**src/rtl/carfield_wdt_pkg.sv**
```systemverilog
// Shared definitions for the Carfield APB watchdog.
// Register offsets, bit positions, FSM states and the default kick key.
package carfield_wdt_pkg;

    localparam logic [31:0] WDT_KICK_KEY = 32'h5A5A_C0DE;

    localparam int unsigned OFF_CTRL   = 'h00;
    localparam int unsigned OFF_LOAD   = 'h04;
    localparam int unsigned OFF_WARN   = 'h08;
    localparam int unsigned OFF_COUNT  = 'h0C;
    localparam int unsigned OFF_KICK   = 'h10;
    localparam int unsigned OFF_STATUS = 'h14;
    localparam int unsigned OFF_PRESC  = 'h18;

    localparam int unsigned CTRL_EN     = 0;
    localparam int unsigned CTRL_LOCK   = 1;
    localparam int unsigned CTRL_IRQ_EN = 2;

    localparam int unsigned ST_WARN    = 0;
    localparam int unsigned ST_EXPIRED = 1;

    localparam int unsigned PRESC_W = 16;

    typedef enum logic [1:0] {
        IDLE,
        RUN,
        EXPIRED
    } wdt_state_e;

endpackage

```
**src/rtl/carfield_wdt_prescaler.sv**
```systemverilog
// Tick generator: one tick every presc_i+1 enabled cycles.
// Clearing restarts the period from presc_i.
module carfield_wdt_prescaler
    import carfield_wdt_pkg::*;
(
    input  logic               clk_i,
    input  logic               rst_i,
    input  logic               clr_i,
    input  logic               en_i,
    input  logic [PRESC_W-1:0] presc_i,
    output logic               tick_o
);

    logic [PRESC_W-1:0] cnt_q;
    logic [PRESC_W-1:0] cnt_d;

    assign tick_o = en_i & (cnt_q == '0);

    always_comb begin
        cnt_d = cnt_q;
        if (clr_i) begin
            cnt_d = presc_i;
        end else if (en_i) begin
            cnt_d = (cnt_q == '0) ? presc_i : cnt_q - 1'b1;
        end
    end

    always_ff @(posedge clk_i) begin
        if (rst_i) begin
            cnt_q <= '0;
        end else begin
            cnt_q <= cnt_d;
        end
    end

endmodule

```
**src/rtl/carfield_apb_watchdog.sv**
```systemverilog
// APB3 system watchdog: down-counter with kick key, pre-warning irq, reset request.
// Optional prescaler register at 0x18 enabled by CARFIELD_WDT_PRESCALER_EN.
module carfield_apb_watchdog
    import carfield_wdt_pkg::*;
#(
    parameter int unsigned          AddrWidth = 12,
    parameter int unsigned          DataWidth = 32,
    parameter logic [DataWidth-1:0] KickKey   = WDT_KICK_KEY,
    parameter logic [DataWidth-1:0] ResetLoad = 32'hFFFF_FFFF
) (
    input  logic                 clk_i,
    input  logic                 rst_i,
    input  logic                 psel_i,
    input  logic                 penable_i,
    input  logic                 pwrite_i,
    input  logic [AddrWidth-1:0] paddr_i,
    input  logic [DataWidth-1:0] pwdata_i,
    output logic [DataWidth-1:0] prdata_o,
    output logic                 pready_o,
    output logic                 pslverr_o,
    output logic                 irq_o,
    output logic                 rst_req_o
);

    if (DataWidth != 32) begin : g_dw_check
        $error("carfield_apb_watchdog: DataWidth must be 32");
    end

    localparam int unsigned AW = AddrWidth - 2;
`ifdef CARFIELD_WDT_PRESCALER_EN
    localparam int unsigned LastIdx = OFF_PRESC >> 2;
`else
    localparam int unsigned LastIdx = OFF_STATUS >> 2;
`endif

    wdt_state_e           state_q, state_d;
    logic                 en_q, lock_q, irq_en_q;
    logic [DataWidth-1:0] load_q, warn_thr_q, count_q, count_d;
    logic [DataWidth-1:0] prdata_q, rdata;
    logic                 st_warn_q, st_warn_d, st_exp_q, st_exp_d;
    logic                 warn_set, exp_set, run_entry;
    logic                 tick, kick, en_d, w1c_exp;

    logic [AW-1:0] widx;
    logic          setup, access, mapped, err, wr, lock_err;
    logic          sel_ctrl, sel_load, sel_warn, sel_count;
    logic          sel_kick, sel_status, sel_presc;
    logic          unused_addr;

    assign widx        = paddr_i[AddrWidth-1:2];
    assign unused_addr = ^paddr_i[1:0];
    assign setup       = psel_i & ~penable_i;
    assign access      = psel_i & penable_i;

    assign sel_ctrl   = widx == AW'(OFF_CTRL >> 2);
    assign sel_load   = widx == AW'(OFF_LOAD >> 2);
    assign sel_warn   = widx == AW'(OFF_WARN >> 2);
    assign sel_count  = widx == AW'(OFF_COUNT >> 2);
    assign sel_kick   = widx == AW'(OFF_KICK >> 2);
    assign sel_status = widx == AW'(OFF_STATUS >> 2);
    assign mapped     = widx <= AW'(LastIdx);

    assign lock_err  = lock_q & (sel_ctrl | sel_load | sel_warn | sel_presc);
    assign err       = ~mapped | (pwrite_i & (sel_count | lock_err));
    assign wr        = access & pwrite_i & ~err;
    assign pready_o  = access;
    assign pslverr_o = access & err;
    assign prdata_o  = prdata_q;
    assign irq_o     = st_warn_q & irq_en_q;
    assign rst_req_o = st_exp_q;

    assign en_d    = (wr & sel_ctrl) ? pwdata_i[CTRL_EN] : en_q;
    assign w1c_exp = wr & sel_status & pwdata_i[ST_EXPIRED];
    assign kick    = wr & sel_kick & (pwdata_i == KickKey) & (state_q == RUN);

`ifdef CARFIELD_WDT_PRESCALER_EN
    logic [PRESC_W-1:0] presc_q;

    assign sel_presc = widx == AW'(OFF_PRESC >> 2);

    always_ff @(posedge clk_i) begin
        if (rst_i) begin
            presc_q <= '0;
        end else if (wr & sel_presc) begin
            presc_q <= pwdata_i[PRESC_W-1:0];
        end
    end

    carfield_wdt_prescaler u_presc (
        .clk_i  (clk_i),
        .rst_i  (rst_i),
        .clr_i  (run_entry | kick),
        .en_i   (state_q == RUN),
        .presc_i(presc_q),
        .tick_o (tick)
    );
`else
    assign sel_presc = 1'b0;
    assign tick      = 1'b1;
`endif

    always_comb begin
        rdata = '0;
        if (sel_ctrl)   rdata[2:0] = {irq_en_q, lock_q, en_q};
        if (sel_load)   rdata = load_q;
        if (sel_warn)   rdata = warn_thr_q;
        if (sel_count)  rdata = count_q;
        if (sel_status) rdata[1:0] = {st_exp_q, st_warn_q};
`ifdef CARFIELD_WDT_PRESCALER_EN
        if (sel_presc)  rdata[PRESC_W-1:0] = presc_q;
`endif
    end

    always_comb begin
        state_d   = state_q;
        count_d   = count_q;
        warn_set  = 1'b0;
        exp_set   = 1'b0;
        run_entry = 1'b0;
        unique case (state_q)
            IDLE: begin
                if (en_d) begin
                    state_d   = RUN;
                    run_entry = 1'b1;
                end
            end
            RUN: begin
                if (!en_d) begin
                    state_d = IDLE;
                end else if (kick) begin
                    count_d = load_q;
                end else if (tick) begin
                    // Reaching zero is the expiry point; zero itself never wraps.
                    count_d = (count_q == '0) ? '0 : count_q - 1'b1;
                    if (count_q <= 1) begin
                        state_d = EXPIRED;
                        exp_set = 1'b1;
                    end
                    if (count_q != '0 && (count_q - 1'b1) == warn_thr_q) begin
                        warn_set = 1'b1;
                    end
                end
            end
            EXPIRED: begin
                if (w1c_exp) begin
                    state_d   = en_q ? RUN : IDLE;
                    run_entry = en_q;
                end
            end
            default: state_d = IDLE;
        endcase
        if (run_entry) begin
            count_d = load_q;
            if (warn_thr_q >= load_q) warn_set = 1'b1;
        end
        st_warn_d = (st_warn_q & ~(wr & sel_status & pwdata_i[ST_WARN])) | warn_set;
        st_exp_d  = (st_exp_q & ~w1c_exp) | exp_set;
    end

    always_ff @(posedge clk_i) begin
        if (rst_i) begin
            state_q    <= IDLE;
            count_q    <= ResetLoad;
            load_q     <= ResetLoad;
            warn_thr_q <= '0;
            en_q       <= 1'b0;
            lock_q     <= 1'b0;
            irq_en_q   <= 1'b0;
            st_warn_q  <= 1'b0;
            st_exp_q   <= 1'b0;
            prdata_q   <= '0;
        end else begin
            state_q   <= state_d;
            count_q   <= count_d;
            st_warn_q <= st_warn_d;
            st_exp_q  <= st_exp_d;
            if (setup) prdata_q <= pwrite_i ? '0 : rdata;
            if (wr & sel_ctrl) begin
                en_q     <= pwdata_i[CTRL_EN];
                lock_q   <= lock_q | pwdata_i[CTRL_LOCK];
                irq_en_q <= pwdata_i[CTRL_IRQ_EN];
            end
            if (wr & sel_load) load_q <= pwdata_i;
            if (wr & sel_warn) warn_thr_q <= pwdata_i;
        end
    end

endmodule

```
**config.mk**
```make
export PLATFORM = asap7
export DESIGN_NAME = carfield_apb_watchdog
export DESIGN_NICKNAME = d
export VERILOG_FILES = /design/src/rtl/carfield_wdt_pkg.sv /design/src/rtl/carfield_wdt_prescaler.sv /design/src/rtl/carfield_apb_watchdog.sv
export SDC_FILE = /design/constraint.sdc
export NUM_CORES = 1
export LEC_CHECK = 0
export ABC_AREA = 1
export ABC_CLOCK_PERIOD_IN_PS = 1410
export BUFFER_PORTS_ARGS = -buffer_cell BUFx2_ASAP7_75t_R
export CAP_MARGIN = 10
export CELL_PAD_IN_SITES_DETAIL_PLACEMENT = 1
export CELL_PAD_IN_SITES_GLOBAL_PLACEMENT = 1
export CORE_UTILIZATION = 35
export CORNER = WC
export DETAILED_ROUTE_END_ITERATION = 10
export HOLD_SLACK_MARGIN = 3.0
export PLACE_DENSITY = 0.63
export SLEW_MARGIN = 25
export SYNTH_ARGS = -nofsm -noshare
export SYNTH_HDL_FRONTEND = slang
export SYNTH_SLANG_ARGS = --single-unit
```
**constraint.sdc**
```tcl
# times in ps, capacitances in fF
create_clock -name clk_i -period 1410 [get_ports clk_i]
set_clock_uncertainty 15 [all_clocks]
set_input_delay 282 -clock clk_i [delete_from_list [all_inputs] [get_ports clk_i]]
set_output_delay 282 -clock clk_i [all_outputs]
set_load 10 [all_outputs]
```
; Word-level counts from Yosys, hierarchy flattened
; Cells that the tools add are included.
[classes]
muxes = 32
bitwise = 31
n_eq_ne = 13
add_sub_neg = 1
order_cmp = 3
n_reduce_logical = 9
[op_table]
columns = op, n
row1 = $mux 32, 9
row2 = $eq 32x31->1 const B, 1
row3 = $eq 32x32->1, 1
row4 = $ge 32x32->1, 1
row5 = $le 32x1->1 const B, 1
row6 = $logic_not 32->1, 1
row7 = $reduce_bool 32->1, 1
row8 = $sub 32x1->32 const B, 1
row9 = $eq 10x2->1 const B, 2
row10 = $eq 10x3->1 const B, 2
row11 = $and 1x1->1, 19
row12 = $mux 1, 14
row13 = $mux 2, 6
row14 = $eq 10x1->1 const B, 1
row15 = $le 10x3->1 const B, 1
row16 = $logic_not 10->1, 1
row17 = $or 1x1->1, 7
row18 = $pmux 2 s3, 1
row19 = $not 1->1, 5
row20 = $ne 2x2->1 const B, 2
row21 = $reduce_and 4->1, 1
row22 = $reduce_bool 2->1, 2
row23 = $mux 3, 1
row24 = $ne 3x2->1 const B, 1
row25 = 7 further kinds, 7
[totals]
output_inout_bits = 36
ff_bits = 135
input_bits = 49
elab_cells = 99

; Logic depth before layout (Yosys ltp)
; Gate-level depths: netlist of run 1.
[logic_depth]
word_depth = 18
ltp_mapped = 16

; Worst setup path before layout of run 1
; OpenSTA, ideal clock, no wires.
[synth_path]
path_type = input port to output port
from = input port paddr_i[9]
to = output port pslverr_o
path_buffers = 0
path_stages = 7
arrival_time_ps = 533.3
path_slack_ps = 579.7
path_cell_list = NOR2x1 -> AND3x2 -> NAND2x2 -> NOR2x1 -> AOI21x1 -> AOI21x1 -> OA21x2
[synth_between]
elab_chain_len = 8
elab_cells_between_ends = 13
[synth_lines]
columns = element, line
row1 = from (decl), carfield_apb_watchdog.sv:16  ; input logic [AddrWidth-1:0] paddr_i,
row2 = $eq 10x1->1 or $logic_not 10->1 (tied branches), "carfield_apb_watchdog.sv:56, carfield_apb_watchdog.sv:55"
row3 = $or 1x1->1 (2 in series), carfield_apb_watchdog.sv:63  ; assign lock_err = lock_q & (sel_ctrl | sel_load | sel_warn | sel_presc);
row4 = $and 1x1->1, carfield_apb_watchdog.sv:63
row5 = $or 1x1->1, carfield_apb_watchdog.sv:64  ; assign err = ~mapped | (pwrite_i & (sel_count | lock_err));
row6 = $and 1x1->1, carfield_apb_watchdog.sv:64
row7 = $or 1x1->1 *, carfield_apb_watchdog.sv:64
row8 = $and 1x1->1 *, carfield_apb_watchdog.sv:67  ; assign pslverr_o = access & err;
row9 = to (decl), carfield_apb_watchdog.sv:20  ; output logic pslverr_o,
; Every way passes the cells marked *; elsewhere a longest branch is shown, timed or not.

; Worst setup path after layout of run 1
[layout_path]
from = input port paddr_i[11]
to = register count_q[21]
[layout_between]
elab_chain_len = 16
elab_cells_between_ends = 33
[layout_lines]
columns = element, line
row1 = $eq 10x1->1 or $logic_not 10->1 (tied branches), "carfield_apb_watchdog.sv:56, carfield_apb_watchdog.sv:55"
row2 = $or 1x1->1 (2 in series), carfield_apb_watchdog.sv:63
row3 = $and 1x1->1, carfield_apb_watchdog.sv:63
row4 = $or 1x1->1, carfield_apb_watchdog.sv:64
row5 = $and 1x1->1, carfield_apb_watchdog.sv:64
row6 = $or 1x1->1, carfield_apb_watchdog.sv:64
row7 = $not 1->1, carfield_apb_watchdog.sv:65  ; assign wr = access & pwrite_i & ~err;
row8 = $and 1x1->1, carfield_apb_watchdog.sv:65
row9 = $and 1x1->1 (3 in series), carfield_apb_watchdog.sv:74  ; assign kick = wr & sel_kick & (pwdata_i == KickKey) & (state_q == RUN);
row10 = $mux 32, carfield_apb_watchdog.sv:130  ; end else if (kick) begin
row11 = $mux 32, carfield_apb_watchdog.sv:128  ; if (!en_d) begin
row12 = $mux 32, carfield_apb_watchdog.sv:120  ; unique case (state_q)
row13 = $mux 32, carfield_apb_watchdog.sv:152  ; if (run_entry) begin
row14 = to (signal assigned), carfield_apb_watchdog.sv:163  ; count_q <= ResetLoad;
row15 = to (signal assigned), carfield_apb_watchdog.sv:174  ; count_q <= count_d;
row16 = to (decl), carfield_apb_watchdog.sv:38  ; logic [DataWidth-1:0] load_q, warn_thr_q, count_q, count_d;
; Several ways; a longest one is shown, not always the timed one. The select of a mux whose other input is x is not followed.
; A chain may end at the register's enable or synchronous reset.

==> results.sh, run 1 <==
export IMPL_hpwl_mm=2.90
export IMPL_postCtsSetupRepairBufs=0
export IMPL_root_buffer="BUFx4"
export IMPL_synth_area_leaders="DFFHQNx1, OAI21x1, NOR2x1"
export IMPL_path_class="input pin to register"
export IMPL_cts_tree="done"
export IMPL_cp_required_ps=1490
export IMPL_diodes=0
export IMPL_max_freq_mhz=1010
export IMPL_routed_top_layer="M5"
export IMPL_drt_iter0_drc=273
export IMPL_drcViolationCount=0
export IMPL_rows=75
export IMPL_holdBufCountCts=0
export IMPL_critPathMaxFanout=27
export IMPL_irDropWorstVdd_mv=0.704
export IMPL_setup_violations=0
export IMPL_cts_buffers=17
export IMPL_wl_m3_mm=1.97
export IMPL_setup_tns_ps=0
export IMPL_critPathArrivalTime_ps=1075
export IMPL_mostFrequentLayoutCell="INVx1"
export IMPL_start_util=0.352
export IMPL_cts_max_level=4
export IMPL_synth_top_cell_area_share=0.272
export IMPL_grt_pass1_vias=10600
export IMPL_grt_max_degree=41
export IMPL_slew_limit_headroom=0.316
export IMPL_worstMarginPinSlew_ps=219
export IMPL_start_kind="input pin"
export IMPL_grt_overflow=0
export IMPL_cts_sinks=135
export IMPL_yosysSeqAreaShare=0.272
export IMPL_yosys_warnings=1
export IMPL_period_needed_ps=994
export IMPL_vias_per_cell=7.64
export IMPL_rsz0062_at_grt="false"
export IMPL_wl_m4_um=296
export IMPL_avgSynthCellArea_um2=0.113
export IMPL_p_per_area_nw_per_um2=1300
export IMPL_die_x_um=22.3
export IMPL_ys_ff_latch=135
export IMPL_setup_slack_ps=416
export IMPL_grt_usage=0.0985
export IMPL_clk_latency_ps=128
export IMPL_mostFrequentLayoutCells="INVx1, DFFHQNx1, NOR2x1"
export IMPL_syn_nets=1326
export IMPL_die_h_um=22.3
export IMPL_cts_clk_slew_worst_paths_ps=24
export IMPL_syn_inst=1277
export IMPL_cellLeakagePower_uw=2.11
export IMPL_wirelength_m2_mm=1.72
export IMPL_grt_pass1_wl_mm=6.08
export IMPL_pin_count=85
export IMPL_core_um2=411
export IMPL_detail_route_antenna_nets=0
export IMPL_drv_slew=0
export IMPL_gp_congestion=0.588
export IMPL_area_delta_synth_final_pct=7.93
export IMPL_min_path_type="register to register"
export IMPL_status="completed"
export IMPL_routed_wirelength_mm=4.05
export IMPL_die_area_um2=499
export IMPL_first_pass_iters=4
export IMPL_ys_types=39
export IMPL_vias=11200
export IMPL_drive_gt1_frac=0.261
export IMPL_nets=1354
export IMPL_cp_end_kind="register"
export IMPL_pre_cts_ws_ps=260
export IMPL_cts_resized=0
export IMPL_synth_area_leader_cell="DFFHQNx1"
export IMPL_max_cap_viol_count=0
export IMPL_fill_cells=2578
export IMPL_netlist_area_um2=145
export IMPL_cts_buffer_depth=2
export IMPL_hold_viol_final=0
export IMPL_io_buffers=82
export IMPL_fin_crit_sh=0.705
export IMPL_wire_per_inst_um=2.76
-- kinds of logic (layout without fill, tap and decap cells) --
kind of cell / count (synthesis) / count (layout) / share of synthesized area
AOI/OAI and AO/OA: 361 / 361 / 0.278
xor gates and xnor gates: 44 / 44 / 0.0488
adders and majority gates: 4 / 4 / 0.00363
and+or+nand+nor: 430 / 430 / 0.281
buffers and inverters: 303 / 342 / 0.117
DFF: 135 / 135 / 0.272
-- worst max-delay path, cell delays in order --
cell and delay (ps):
BUFx2 24, NOR2x2 20, INVx2 25, OR3x2 103
AOI21x1 44, NAND2x1 29, AOI21x1 25, NOR3x1 38
BUFx2 86, NAND3x1 45, AOI21x1 51, NOR2x2 47
BUFx10 52, NAND2x2 19, BUFx2 103, OAI21x1 42
OAI21x1 25
-- through the flow --
stage,util,cell area (µm²),hold WS (ps),total power (µW),std cells
after floorplan,-,145,77.9,99.1,1277
after global placement,0.362,149,83.3,103,1428
after detailed placement,0.364,150,82.9,103,1432
after CTS,0.378,156,80.5,205,1462
after global routing,0.380,156,85.4,209,1466
final,0.380,156,80.8,204,1466
-- flip-flops by register name, indices dropped and copies added, names as in the netlist --
register	flops
st_warn_q	1
lock_q	1
count_q	32
state_q	2
en_q	1
prdata_o	32
warn_thr_q	32
rst_req_o	1
irq_en_q	1
load_q	32
-- cells in the mapped netlist (all sizes together) --
| cell type | n |
|---|---|
| AND2 | 23 |
| AND3 | 88 |
| AND4 | 5 |
| AND5 | 4 |
| AO21 | 51 |
| AO22 | 11 |
| AO221 | 11 |
| AO32 | 18 |
| AOI21 | 65 |
| AOI22 | 6 |
| AOI221 | 1 |
| BUF | 102 |
| DFFHQN | 135 |
| INV | 201 |
| MAJ | 4 |
| NAND2 | 101 |
| NAND3 | 16 |
| NOR2 | 113 |
| NOR3 | 9 |
| OA21 | 76 |
| OA211 | 36 |
| OAI21 | 86 |
| OR2 | 2 |
| OR3 | 61 |
| OR4 | 3 |
| OR5 | 5 |
| XNOR2 | 8 |
| XOR2 | 36 |
-- power breakdown --
part,switching [µW],leakage [µW],total [µW],internal (µW)
registers,0.00466,0.391,89.6,89.2
clock network,38.8,0.121,104,64.7
logic,5.89,1.60,10.5,3.05
total,44.7,2.11,204,157
-- final cells by class --
cell class / count / area, µm² / share of cell area
inverter: 201 / 8.86 / 0.0567
multi-input combinational: 839 / 88.5 / 0.566
clock inverter: 7 / 0.583 / 0.00373
tap: 150 / 4.37 / 0.0280
timing repair buffer: 111 / 9.27 / 0.0594
sequential: 135 / 39.4 / 0.252
clock buffer: 23 / 5.29 / 0.0339
-- per-layer routing --
metal	GRT usage	vias to the layer above
M1	-	4287
M2	0.239	6311
M3	0.200	545
M4	0.0221	63
M5	0.0167	0
M6	0	0
M7	0	-
-- final timing paths --
check / from / end / slack, ps / cells after the start
hold / removal: state_q[1]$_SDFFE_PP0P_ / state_q[0]$_SDFFE_PP0P_ / 81 / 2
setup / recovery: paddr_i[11] / count_q[21]$_SDFFE_PP1P_ / 416 / 17
setup reg to reg: count_q[0]$_SDFFE_PP1P_ / st_warn_q$_SDFF_PP0_ / 636 / 16
hold reg to reg: state_q[1]$_SDFFE_PP0P_ / state_q[0]$_SDFFE_PP0P_ / 81 / 2
Power figures use the tool's default switching activity.
==> run 2: changes to the inputs <==
--- a/config.mk
+++ b/config.mk
@@ -6,7 +6,7 @@
 export NUM_CORES = 1
 export LEC_CHECK = 0
 export ABC_AREA = 1
-export ABC_CLOCK_PERIOD_IN_PS = 1410
+export ABC_CLOCK_PERIOD_IN_PS = 1030
 export BUFFER_PORTS_ARGS = -buffer_cell BUFx2_ASAP7_75t_R
 export CAP_MARGIN = 10
 export CELL_PAD_IN_SITES_DETAIL_PLACEMENT = 1
==> constraint.sdc (replaced) <==
# times in ps, capacitances in fF
create_clock -name clk_i -period 1030 [get_ports clk_i]
set_clock_uncertainty 15 [all_clocks]
set_input_delay 206 -clock clk_i [delete_from_list [all_inputs] [get_ports clk_i]]
set_output_delay 206 -clock clk_i [all_outputs]
set_load 10 [all_outputs]
==> run 2 against run 1 <==
  * First-iteration DRC count fell by 32%
  * Flip-flop and latch count is the same
  * Register-to-register slack worse by 390 ps
  * Wire length decreased by 0.32%
  * Final cell count is 0.34% higher
  * Worst hold slack better by 0.57 ps
  * Clock-buffer cell count rose by 3
  * Sequential share of layout area is essentially flat
  * Power rose by 37%
  * Combinational power is 30% higher
  * Critical path depth fell by 1
  * Utilization about the same
  * Critical endpoint is now st_warn_q$_SDFF_PP0_
==> results.sh, run 2 (synthesis gave the netlist of run 1 again) <==
export IMPL_max_cap_viol_count=0
export IMPL_rows=75
export IMPL_cts_tree="done"
export IMPL_hold_ws_ps=81.4
export IMPL_cts_buffer_depth=2
export IMPL_irDropWorstVdd_mv=0.892
export IMPL_vias_per_cell=7.61
export IMPL_nets=1357
export IMPL_grt_pass1_vias=10400
export IMPL_regArea_um2=39.4
export IMPL_die_area_um2=499
export IMPL_io_buffers=82
export IMPL_setup_tns_ps=0
export IMPL_mostFrequentLayoutCell="INVx1"
export IMPL_postCtsSetupRepairBufs=0
export IMPL_drv_slew=0
export IMPL_start_kind="register"
export IMPL_wl_m4_um=277
export IMPL_rsz0062_at_grt="false"
export IMPL_cp_slowest_stage_delay_ps=112
export IMPL_fin_crit_sh=0.762
export IMPL_critPathSlowestCell="DFFHQNx1"
export IMPL_detail_route_antenna_nets=0
export IMPL_multi_input_area_um2=88.5
export IMPL_cellLeakagePower_uw=2.10
export IMPL_drcViolationCount=0
export IMPL_drive_gt1_frac=0.264
export IMPL_endpoint="st_warn_q$_SDFF_PP0_"
export IMPL_fill_cells=2581
export IMPL_first_pass_iters=4
export IMPL_reg2regPathDepth=16
export IMPL_hpwl_mm=2.90
export IMPL_setup_violations=0
export IMPL_clk_latency_ps=128
export IMPL_cts_sinks=135
export IMPL_p_per_area_nw_per_um2=1790
export IMPL_wire_per_inst_um=2.74
export IMPL_pin_count=85
export IMPL_worst_r2r_setup_slack_ps=245
export IMPL_slew_limit_headroom=0.289
export IMPL_cp_required_ps=1134
export IMPL_start_util=0.352
export IMPL_grt_overflow=0
export IMPL_crit_chain="NAND2x1 > NOR2x1 > NAND2x2 > NOR2x2 > NAND2x1 > INVx1 > NAND2x1 > NAND2x1 > AOI21x1 > NOR2x1 > NAND2x1 > NOR2x1 > NAND2x1 > NOR3x1 > AOI21x1 > AOI21x1"
export IMPL_wl_m3_mm=1.96
export IMPL_crit_start="count_q[0]$_SDFFE_PP1P_"
export IMPL_total_power_uw=279
export IMPL_regToRegStartpoint="count_q[0]$_SDFFE_PP1P_"
export IMPL_root_buffer="BUFx4"
export IMPL_die_x_um=22.3
export IMPL_grt_pass1_wl_mm=6.02
export IMPL_cts_buffers=17
export IMPL_grt_max_degree=40
export IMPL_cts_clk_slew_worst_paths_ps=23
export IMPL_cts_resized=0
export IMPL_r2r_end="st_warn_q$_SDFF_PP0_"
export IMPL_routed_wirelength_mm=4.04
export IMPL_wirelength_m2_mm=1.72
export IMPL_vias=11200
export IMPL_die_h_um=22.3
export IMPL_area_delta_synth_final_pct=7.81
export IMPL_worstMarginPinSlew_ps=227
export IMPL_status="completed"
export IMPL_path_common_cell="NAND2x1"
export IMPL_utilization=0.380
export IMPL_hold_viol_final=0
export IMPL_drt_iter0_drc=185
export IMPL_holdBufCountCts=0
export IMPL_gp_congestion=0.587
export IMPL_grt_usage=0.0978
export IMPL_max_freq_mhz=1270
export IMPL_cts_max_level=4
export IMPL_critPathArrivalTime_ps=889
export IMPL_cp_end_kind="register"
export IMPL_diodes=0
export IMPL_period_needed_ps=785
export IMPL_min_path_type="register to register"
export IMPL_path_class="register to register"
export IMPL_critPathMaxFanout=26
export IMPL_core_um2=411
export IMPL_mostFrequentLayoutCells="INVx1, DFFHQNx1, NOR2x1"
-- run 2: cell count changes in the layout (fill, tap and decap cells not counted), moves of 2 or more --
cell	previous run	this run
BUFx2	97	107
INVx3	6	3
BUFx3	5	3
BUFx10	21	19
BUFx5	0	2
-- run 2: worst min-delay path by stage --
stage	from	to	depth (start not counted)
after floorplan	state_q[1]$_SDFFE_PP0P_	state_q[0]$_SDFFE_PP0P_	2
after global placement	state_q[1]$_SDFFE_PP0P_	state_q[0]$_SDFFE_PP0P_	2
after detailed placement	prdata_o[21]$_SDFFE_PP0P_	prdata_o[21]$_SDFFE_PP0P_	2
after CTS	state_q[1]$_SDFFE_PP0P_	state_q[0]$_SDFFE_PP0P_	2
after global routing	state_q[1]$_SDFFE_PP0P_	state_q[0]$_SDFFE_PP0P_	2
final	state_q[1]$_SDFFE_PP0P_	state_q[0]$_SDFFE_PP0P_	2
-- run 2: critical path, delay by kind of cell, from the launching register on --
kind / cells / cell delay (ps)
simple gates: 12 / 552
compound gates: 3 / 62
flops: 1 / 112
buf+inv: 1 / 30
-- run 2: per-layer routing --
layer  vias up  share of wire  GRT usage
M7           -              0          0
M4          78          0.069     0.0215
M5           0          0.021     0.0200
M6           0              0          0
M2        6328           0.43      0.234
M3         491           0.48      0.198
M1        4295              -          -
-- run 2: cell type report --
cell class                      count  share of cell area
Clock buffer                       26              0.0348
Clock inverter                      6             0.00346
Inverter                          201              0.0567
Multi-Input combinational cell    839               0.567
Sequential cell                   135               0.252
Tap cell                          150              0.0280
Timing Repair Buffer              114              0.0578
-- run 2: power by group --
part / switching, µW / total [µW] / internal [µW]
registers: 0.00637 / 123 / 122
clock network: 54.0 / 143 / 88.8
logic: 8.02 / 13.7 / 4.09
-- run 2: per-stage QoR --
step / cell area, µm² / instances / setup WS [ps]
final: 156 / 1471 / 245
after global routing: 156 / 1471 / 215
after CTS: 156 / 1471 / 247
after detailed placement: 150 / 1439 / 144
after global placement: 149 / 1435 / 147
after floorplan: 145 / 1277 / 285
